**config.mk**
```make
export PLATFORM = ihp-sg13g2
export DESIGN_NAME = bpm_link_tx_arbiter
export DESIGN_NICKNAME = d
export VERILOG_FILES = /design/src/rtl/bpm_link_tx_arbiter.sv
export SDC_FILE = /design/constraint.sdc
export NUM_CORES = 1
export LEC_CHECK = 0
export BUFFER_PORTS_ARGS = -buffer_cell sg13g2_buf_1
export CAP_MARGIN = 15
export CELL_PAD_IN_SITES_DETAIL_PLACEMENT = 1
export CELL_PAD_IN_SITES_GLOBAL_PLACEMENT = 1
export CORE_MARGIN = 35
export CORE_UTILIZATION = 26
export DETAILED_ROUTE_END_ITERATION = 16
export PLACE_DENSITY = 0.79
export SLEW_MARGIN = 25
export SYNTH_ARGS = -nofsm -noshare
export SYNTH_HDL_FRONTEND = slang
export SYNTH_SLANG_ARGS = --single-unit
```
**constraint.sdc**
```tcl
create_clock -name auroraUserClk -period 1.1 [get_ports auroraUserClk]
set_input_delay 0.22 -clock auroraUserClk [delete_from_list [all_inputs] [get_ports auroraUserClk]]
set_output_delay 0.22 -clock auroraUserClk [all_outputs]
set_load 0.02 [all_outputs]
```
**src/rtl/bpm_link_tx_arbiter.sv**
```systemverilog
// Round-robin, FA-paced packet arbiter sharing one Aurora AXI-Stream TX link
// between NREQ sources; drains and discards source data while the channel is down.
module bpm_link_tx_arbiter #(
    parameter int unsigned NREQ       = 4,
    parameter int unsigned DATA_WIDTH = 32
) (
    input  logic                       auroraUserClk,
    input  logic                       auroraReset,
    input  logic                       auroraFAstrobe,
    input  logic                       auroraChannelUp,
    input  logic [NREQ*DATA_WIDTH-1:0] s_tdata,
    input  logic [NREQ-1:0]            s_tvalid,
    input  logic [NREQ-1:0]            s_tlast,
    output logic [NREQ-1:0]            s_tready,
    output logic [DATA_WIDTH-1:0]      BPM_TEST_AXI_STREAM_TX_tdata,
    output logic                       BPM_TEST_AXI_STREAM_TX_tvalid,
    output logic                       BPM_TEST_AXI_STREAM_TX_tlast,
    input  logic                       BPM_TEST_AXI_STREAM_TX_tready,
    output logic [NREQ-1:0]            grant,
    output logic                       faOverrun,
    output logic [15:0]                packetCount
);

    localparam int unsigned IW = (NREQ > 1) ? $clog2(NREQ) : 1;

    typedef enum logic {
        IDLE = 1'b0,
        SEND = 1'b1
    } state_t;

    state_t          state_q, state_d;
    logic [NREQ-1:0] grant_q, grant_d;
    logic [NREQ-1:0] armed_q, armed_d;
    logic [IW-1:0]   last_grant_q, last_grant_d;
    logic [15:0]     packet_count_q, packet_count_d;
    logic            fa_overrun_q, fa_overrun_d;

    logic [IW-1:0]   gidx_c;
    logic            send_c;
    logic            done_c;
    logic [NREQ-1:0] req_c;
    logic [NREQ-1:0] clr_c;

    // One-hot grant register to index of the granted source.
    always_comb begin
        gidx_c = '0;
        for (int i = 0; i < int'(NREQ); i++) begin
            if (grant_q[i]) gidx_c = IW'(i);
        end
    end

    assign send_c = (state_q == SEND) && auroraChannelUp;
    assign done_c = send_c && s_tvalid[gidx_c] && BPM_TEST_AXI_STREAM_TX_tready
                    && s_tlast[gidx_c];
    assign req_c  = s_tvalid & armed_q;

    // Zero-latency pass-through of the granted source; forced idle when not sending.
    always_comb begin
        BPM_TEST_AXI_STREAM_TX_tdata  = '0;
        BPM_TEST_AXI_STREAM_TX_tvalid = 1'b0;
        BPM_TEST_AXI_STREAM_TX_tlast  = 1'b0;
        s_tready                      = '0;
        if (send_c) begin
            BPM_TEST_AXI_STREAM_TX_tdata  = s_tdata[gidx_c*DATA_WIDTH +: DATA_WIDTH];
            BPM_TEST_AXI_STREAM_TX_tvalid = s_tvalid[gidx_c];
            BPM_TEST_AXI_STREAM_TX_tlast  = s_tlast[gidx_c];
        end
        if (!auroraChannelUp) begin
            s_tready = '1;
        end else if (state_q == SEND) begin
            s_tready[gidx_c] = BPM_TEST_AXI_STREAM_TX_tready;
        end
    end

    // Next-state, arbitration and bookkeeping.
    always_comb begin
        logic found;
        int   idx;
        state_d        = state_q;
        grant_d        = grant_q;
        armed_d        = armed_q;
        last_grant_d   = last_grant_q;
        packet_count_d = packet_count_q;
        clr_c          = '0;
        found          = 1'b0;
        idx            = 0;

        if (!auroraChannelUp) begin
            state_d = IDLE;
            grant_d = '0;
        end else begin
            case (state_q)
                IDLE: begin
                    for (int k = 1; k <= int'(NREQ); k++) begin
                        idx = (int'(last_grant_q) + k) % int'(NREQ);
                        if (!found && req_c[IW'(idx)]) begin
                            found                = 1'b1;
                            grant_d              = '0;
                            grant_d[IW'(idx)]    = 1'b1;
                            state_d              = SEND;
                        end
                    end
                end
                SEND: begin
                    if (done_c) begin
                        clr_c[gidx_c]  = 1'b1;
                        last_grant_d   = gidx_c;
                        packet_count_d = packet_count_q + 16'd1;
                        grant_d        = '0;
                        state_d        = IDLE;
                    end
                end
                default: state_d = IDLE;
            endcase
        end

        // A strobe re-arms everything, overriding a same-cycle tlast clear.
        if (!auroraChannelUp) begin
            armed_d = '0;
        end else if (auroraFAstrobe) begin
            armed_d = '1;
        end else begin
            armed_d = armed_q & ~clr_c;
        end

        fa_overrun_d = auroraFAstrobe && (|(armed_q & ~clr_c));
    end

    always_ff @(posedge auroraUserClk or posedge auroraReset) begin
        if (auroraReset) begin
            state_q        <= IDLE;
            grant_q        <= '0;
            armed_q        <= '0;
            last_grant_q   <= IW'(NREQ - 1);
            packet_count_q <= '0;
            fa_overrun_q   <= 1'b0;
        end else begin
            state_q        <= state_d;
            grant_q        <= grant_d;
            armed_q        <= armed_d;
            last_grant_q   <= last_grant_d;
            packet_count_q <= packet_count_d;
            fa_overrun_q   <= fa_overrun_d;
        end
    end

    assign grant       = grant_q;
    assign faOverrun   = fa_overrun_q;
    assign packetCount = packet_count_q;

endmodule

```
==> results of run 1 <==
-- metal layers --
layer,routed length (um),vias up
Metal5,0,-
Metal4,55,0
Metal3,6089,17
Metal2,8057,1074
Metal1,-,1157
-- timing repair --
action                                  in CTS  in global routing
setup buffers                                8                  2
hold endpoints to repair                     0                  0
hold buffers                                 0                  0
resized for setup                           68                 80
endpoints found under the setup margin      39                 42
pin swaps                                    8                 24
-- worst max path at each step --
stage / from / endpoint / slack (ps)
floorplan: grant[1] / packetCount[13] / 10
global placement: auroraChannelUp / packetCount[4] / -20
detailed placement: auroraChannelUp / packetCount[4] / -50
CTS: grant[1] / BPM_TEST_AXI_STREAM_TX_tvalid / -40
global route: grant[1] / BPM_TEST_AXI_STREAM_TX_tdata[8] / -100
finish: grant[1] / BPM_TEST_AXI_STREAM_TX_tdata[30] / -40
-- synth_stat cells (2+ instances only) --
cell type  count
nand3_1       16
and3_1         2
buf_8          4
a22oi_1        4
and3_2         2
a21o_1         2
buf_1         11
and4_1         3
xnor2_1       16
inv_1          9
nor3_1         2
o21ai_1        7
and2_1         7
nor2b_1        2
a21oi_1       37
nand4_1        4
dfrbpq_1      26
nand2_1       73
nor2_1         3
-- cell families (layout without fill, tap and decap cells) --
family	count (synthesis)	in the layout	share of synthesized area (%)
flip-flops	26	26	39.22
AO/OA/AOI/OAI	50	50	14.41
XOR/XNOR	16	16	7.151
other	1	2	0.2235
AND/OR/NAND/NOR	118	118	30.22
buffers and inverters	26	194	7.598
multiplexers	2	2	1.173
-- final cells by class --
class	instances	area, um^2
fillers	862	6389
repair buffers	178	2014
multi-input cells	186	1954
flip-flops and latches	26	1277
clock buffers	5	72.58
inverters	9	54.43
tie cells	2	14.52
clock inverters	2	10.89
-- state kept, by name (all words and copies together) (netlist names) --
register	flops
packetCount	16
armed_q	4
state_q	1
last_grant_q	2
grant	2
faOverrun	1
-- cell usage in the layout, fill, tap and decap left out, drive strengths merged --
| master | count |
|---|---|
| a21o | 2 |
| and2 | 7 |
| and4 | 3 |
| nor3 | 2 |
| nor2 | 3 |
| nand2 | 73 |
| nor2b | 2 |
| dfrbpq | 26 |
| or4 | 1 |
| xnor2 | 16 |
| tielo | 2 |
| buf | 183 |
| mux2 | 2 |
| nand3 | 16 |
| nand4 | 4 |
| o21ai | 7 |
| nand3b | 1 |
| a21oi | 37 |
| nand2b | 1 |
| a22oi | 4 |
| inv | 11 |
| and3 | 4 |
| nor4 | 1 |
-- report_power, final --
group | switching [mW] | internal [mW] | total (mW)
logic | 0.418 | 0.400 | 0.818
registers | 0.0500 | 1.37 | 1.42
clock network | 0.202 | 0.174 | 0.376
-- critical path: stages, from the launching register on --
cell,delay (ps)
dfrbpq_2,270
buf_8,120
buf_2,80
nand2_1,60
a21oi_1,70
buf_2,130
==> metrics.txt, run 1 <==
DRC=0; required time at the worst-slack endpoint=880 ps; final WL=14.20 mm; TritonCTS Buffers=5; Worst Reg-to-Reg Cells=5; pins over their fanout limit=0; Final min period=between 1000 and 1500 ps; initial antenna violation count=0; Slew headroom=90.50%; fin. max-slew vios=0; Core ar.=0.01179 mm^2; post-synthesis cell area=0.003248 mm^2; worst hold path class=input pin to flop; reg-to-reg setup timing slack=20 ps; final non-filler cell total=between 400 and 500; syn_area_per_cell=~14 um^2; GR Layer Usage Metal2=12.93%; pre-CTS worst setup slack=-45.28 ps; VDD IR max=0.004495 V; Max FO, Critical Path=6; Core Rows=28; port bufs=131; RSZ-0062 raised after global routing=yes; Final period util=103.9%; die area=0.03304 mm^2; share of cells above drive strength 1=30.88%; Yosys top cell by area=dfrbpq_1; area share of the largest cell type after synthesis=between 30% and 40%; Max-Cap Viols=0; placer congestion estimate=0.6264; synth warn=1; Max Freq=0.8748 GHz; Remaining Overflow, GRT=0; Synth-to-Final Area Change=66.20%; final hold slack=218.5 ps; Initial DRC Count=85; Layout Nets=about 550; dpl cells=391; CTS tree=done; crit path kind=flop to output pin; Cell variety after synth=28; H-tree level count=2; GRT Metal3 Usage=8.619%; Worst EP arrival=roughly 920 ps; register area share after synthesis=39.22%; IO Pins=200; CP Launch Type=flop; top post-synthesis cells by area=dfrbpq_1, nand2_1, a21oi_1, xnor2_1, nand3_1; DR vias/cell=5.510; Metal4 GRT Util=0%; fin area=between 0.005 and 0.006 mm^2; min-delay src=auroraFAstrobe; PwrDens=483.4 mW/mm^2; leak pwr=roughly 400 nW; CTS sink count=26; Clock Root Buffer=buf_4; status=finished, violations left; Hold Path Sink=faOverrun; number of diodes=0; worst-case clock skew=about 2.4 ps; DIE WIDTH=181.8 um; Final Util=45.80%; drt first pass iters=4; total track usage=5.286%; Area after DPL=0.004405 mm^2; Gate Count Post-Synth=239; Final TNS setup=-326.4 ps; GRT busiest layer=Metal2; r2r endpoint=packetCount[4]; clock slew at reported path FFs=50 ps; vias in the first global route=roughly 2,400; # setup viols final=25; worst reg2reg startpoint=grant[1]; Max clock buf depth=2; Pwr Total=2.610 mW; HPWL after DPL=approximately 11 mm; Routed wire per std cell=34.81 um; Clock Latency Late Sink=190 ps; Vias=2,248; maximum number of pins on one net before global-route repair=9; height of the die=181.8 um; hold path cells=2; Tap Count=0; final hold viol count=0; setup ws final=-43.10 ps; Post-DRT Antenna Nets=0; Worst-Margin Slew=238.3 ps; failing checks=negative setup slack; synthesized flop and latch total=26; Starting Density=27.56%; crit end category=output pin; Primary FF master, synth=dfrbpq_1; first-pass GRT wire length=19.35 mm
No activity file was read; power rests on OpenSTA's default activity.
==> inputs of run 2 (changes only) <==
Settings changed: CORE_MARGIN 35 to not set.
==> run 2 against run 1 <==
  * The flow still finishes with violations (negative setup slack)
  * Final area up 7.4%
  * Utilization is 1.7 points higher
  * Sequential power hardly changed
  * Clock power is essentially flat
  * Non-clock buffer count up 10
  * Global-route usage rose by 1.6 points
  * Via count down 1.2%
  * Register-to-register slack worse by 50 ps
  * Clock skew shrank 1.2 ps
  * Critical path depth fell by 1
  * Cell count increased by 2.5%
  * Largest cell class unchanged
  * Largest power group unchanged
==> metrics.txt, run 2 (same netlist as run 1, synthesis figures left out) <==
H-tree level count=2; PwrDens=470.1 mW/mm^2; Tap Count=0; Comb power frac=about a third; # setup viols final=35; number of diodes=0; Vias=2,220; Metal2 WL=7.825 mm; DR vias/cell=5.311; Max Freq=slightly below 0.9 GHz; fin. max-slew vios=0; Final period util=105.1%; Final Util=47.50%; Slew headroom=91.41%; RSZ-0062 raised after global routing=yes; initial antenna violation count=0; height of the die=146.8 um; failing checks=negative setup slack; setup ws final=-56.32 ps; reg-to-reg setup timing slack=-30 ps; clock slew at reported path FFs=approximately 50 ps; HPWL after DPL=9.111 mm; Worst EP arrival=940 ps; Synth-to-Final Area Change=78.55%; Remaining Overflow, GRT=0; share of cells above drive strength 1=39.47%; commonest non-fill, non-tap cell in the layout=buf_1; DIE WIDTH=approximately 150 um; final hold slack=227.3 ps; VDD IR max=between 0.003 and 0.004 V; DRC=0; Initial DRC Count=114; CTS sink count=26; Post-DRT Antenna Nets=0; commonest cells after routing, fill and taps aside=buf_1, nand2_2, buf_8, a21oi_2, nand2_1; worst hold path class=input pin to flop; routed wl Metal3=4.124 mm; final WL=12.15 mm; Starting Density=26.61%; Max FO, Critical Path=6; port bufs=131; final hold viol count=0; Metal4 wire length=201 um; CTS tree=done; crit path kind=flop to output pin; max FFs per register=16; placer congestion estimate=roughly 0.50; drt first pass iters=4; clock power share=13.7%; P_sw=~0.7 mW; TritonCTS Buffers=5; Worst-Margin Slew=roughly 220 ps; Clock Root Buffer=buf_4; Final min period=1156 ps; hold-fix buffers at CTS=0; required time at the worst-slack endpoint=880 ps; Core ar.=0.01221 mm^2; Core Rows=29; IO Pins=200; total track usage=6.842%; internal power=2.025 mW; Max clock buf depth=2; first-pass GRT wire length=16.57 mm; status=finished, violations left; Clock Latency Late Sink=~200 ps; Seq pwr share=52.1%; Max-Cap Viols=0; Layout Nets=559; Pwr Total=roughly 2.7 mW; die area=between 0.02 and 0.025 mm^2; crit end category=output pin; vias in the first global route=2,292; worst-case clock skew=about 1.2 ps; leak pwr=409.8 nW; CP Launch Type=flop; Routed wire per std cell=29.07 um; maximum number of pins on one net before global-route repair=9; pins over their fanout limit=0; sw frac=25.71%
run 2: changes by cell type in the layout (fill, tap and decap cells not counted), moves of 3 or more:
cell / before / now
a21oi_1: 16 / 7
nand2_1: 42 / 25
nand2_2: 31 / 48
buf_8: 30 / 35
a21oi_2: 21 / 30
buf_16: 4 / 7
buf_2: 20 / 23
run 2: cell type report:
type	instances	area (um^2)
fillers	871	6408
repair buffers	188	2288
multi-input cells	186	2081
flip-flops and latches	26	1277
clock buffers	5	72.58
inverters	9	54.43
tie cells	2	14.52
clock inverters	2	10.89
run 2: critical path, cell delays in order, from the launching register on:
cell and delay (ps):
dfrbpq_2 270, mux2_2 230, buf_8 80, nor2b_2 80, buf_8 80
run 2: timing repair:
action,in CTS,in global routing
setup endpoints to repair,37,52
setup buffers,8,8
pin swaps,13,35
resized for setup,80,114
gates cloned,0,0
run 2: through the flow:
stage | setup TNS, ps | setup slack, ps | cell area, um^2 | instances
after floorplan | 0 | 11.89 | 3255 | 240
after global placement | -6.566 | -3.092 | 4425 | 396
after detailed placement | -215.7 | -35.96 | 4425 | 396
after CTS | -1557 | -67.30 | 4921 | 410
after global routing | -3773 | -112.6 | 5799 | 418
final | -765.7 | -56.32 | 5799 | 418
run 2: metal layers:
metal | GRT usage [%] | share of wire (%) | up-vias
Metal4 | 0 | 1.7 | 0
Metal2 | 19.99 | 64 | 1020
Metal1 | - | - | 1171
Metal5 | 0 | 0 | -
Metal3 | 8.792 | 34 | 29
run 2: power groups by stage:
stage	Combinational (mW)	Sequential, mW	Clock (mW)
3_5_place_dp	0.564	1.43	0
3_3_place_gp	0.544	1.43	0
2_1_floorplan	0.310	1.44	0
5_1_grt	1.00	1.43	0.430
4_1_cts	0.694	1.42	0.392
6_report	0.932	1.42	0.374
run 2: worst paths after layout:
kind                                  from                           end  depth (start not counted)
setup / recovery                  grant[1]  BPM_TEST_AXI_STREAM_TX_tlast                          4
setup reg to reg                  grant[1]                packetCount[7]                          6
max in group asynchronous      auroraReset               packetCount[11]                          3
min in group asynchronous      auroraReset                     faOverrun                          2
hold / removal              auroraFAstrobe                     faOverrun                          2
hold reg to reg            packetCount[14]               packetCount[14]                          1
==> inputs of run 3 (changes only) <==
Settings changed: CTS_BUF_LIST set to sg13g2_buf_16.
==> run 3 against run 2 <==
  * The flow now finishes without violations
  * Worst hold slack better by 61 ps
  * Sequential share of layout area up 1.6 points
  * Global-route usage decreased by 0.21 points
==> metrics.txt, run 3 (same netlist as run 1, synthesis figures left out) <==
Area after DPL=0.004425 mm^2; commonest cells after routing, fill and taps aside=buf_1, nand2_1, buf_2, buf_8, nand2_2; # setup viols final=0; Initial DRC Count=77; Max FO, Critical Path=6; port bufs=131; leak pwr=423.6 nW; CTS tree=done; IO Pins=200; Core ar.=0.01221 mm^2; Final TNS setup=0 ps; delay-heaviest family, CP=buffers and inverters; HPWL after DPL=9.111 mm; number of diodes=0; PwrDens=581.2 mW/mm^2; crit end category=output pin; final non-filler cell total=between 400 and 500; vias in the first global route=2,238; Remaining Overflow, GRT=0; Max Freq=0.9126 GHz; initial antenna violation count=0; VDD IR max=0.005148 V; height of the die=~150 um; first-pass GRT wire length=16.06 mm; Pwr Total=about 3.1 mW; Core Rows=29; placer congestion estimate=between 0.5 and 0.6; max FFs per register=16; clock slew at reported path FFs=20 ps; Final min period=1096 ps; most frequent cell on the critical path=buf_2; total track usage=6.628%; setup ws final=4.204 ps; Crit-path slowest cell=dfrbpq_2; pre-CTS worst setup slack=-35.96 ps; hold-fix buffers at CTS=0; Vias=2,169; dpl cells=around 400; CP Launch Type=flop; status=complete, no violations; Final period util=between 90% and 100%; DR vias/cell=between 5 and 6; die area=around 0.022 mm^2; Clock Latency Late Sink=140 ps; crit path kind=flop to output pin; Max-Cap Viols=0; fin area=0.005401 mm^2; Starting Density=a little over a quarter; TritonCTS Buffers=5; fin. max-slew vios=0; final hold viol count=0; Routed wire per std cell=between 20 and 30 um; Worst path max stage delay=250 ps; RSZ-0062 raised after global routing=yes; Layout Nets=552; Worst-Margin Slew=approximately 220 ps; drt first pass iters=4; Slew headroom=91.41%; CTS sink count=26; Tap Count=0; Clock Root Buffer=buf_16; DIE WIDTH=146.8 um; Synth-to-Final Area Change=66.31%; Worst EP arrival=between 800 and 900 ps; CP Buf/Inv Count=3; Post-DRT Antenna Nets=0; pins over their fanout limit=0; Max clock buf depth=2; maximum number of pins on one net before global-route repair=9; share of cells above drive strength 1=28.22%; H-tree level count=2; CP cell instances=buf_8 > buf_2 > nand2_1 > a21oi_1 > buf_2; worst-case clock skew=1.530 ps; final WL=between 10 and 15 mm; required time at the worst-slack endpoint=roughly 880 ps; commonest non-fill, non-tap cell in the layout=buf_1; DRC=0; worst hold path class=flop to flop
run 3: changes by cell type in the layout (fill, tap and decap cells not counted), sizes merged:
cell,previous run,this run
buf,193,186
run 3: final cells by class:
cell class	instances	area, um^2
clock inverters	2	10.89
multi-input cells	186	1912
fillers	906	6806
repair buffers	181	1905
clock buffers	5	226.8
inverters	9	54.43
flip-flops and latches	26	1277
tie cells	2	14.52
run 3: repair_timing:
item,4_1_cts,5_1_grt
setup buffers,0,9
pin swaps,0,22
resized for setup,40,88
hold endpoints to repair,0,0
setup endpoints to repair,36,40
run 3: final timing paths:
path                            slack [ps]                          endpoint  depth (start not counted)             from
max in group asynchronous              470                   packetCount[12]                          3      auroraReset
worst max-delay path                     4  BPM_TEST_AXI_STREAM_TX_tdata[10]                          5         grant[1]
min in group asynchronous              420                           state_q                          2      auroraReset
worst max register to register          20                    packetCount[7]                          5         grant[1]
worst min register to register         290                   packetCount[14]                          1  packetCount[14]
worst min-delay path                   290                   packetCount[14]                          1  packetCount[14]
run 3: report_power, final:
part           internal, mW  switching, mW
combinational         0.375          0.392
clock                 0.667          0.278
sequential             1.37         0.0532
run 3: through the flow:
| step | utilization [%] | hold WS [ps] |
|---|---|---|
| final | 44.25 | 287.9 |
| after detailed placement | 36.25 | 282.5 |
| after CTS | 38.85 | 284.2 |
| after global placement | 36.25 | 269.8 |
| after global routing | 44.25 | 291.7 |
| after floorplan | - | 283.8 |
run 3: layer usage:
metal | vias to the layer above | wire, um | GRT usage, %
Metal1 | 1160 | - | -
Metal2 | 987 | 7085 | 19.33
Metal3 | 22 | 4003 | 8.483
Metal4 | 0 | 120 | 0.08580
Metal5 | - | 0 | 0
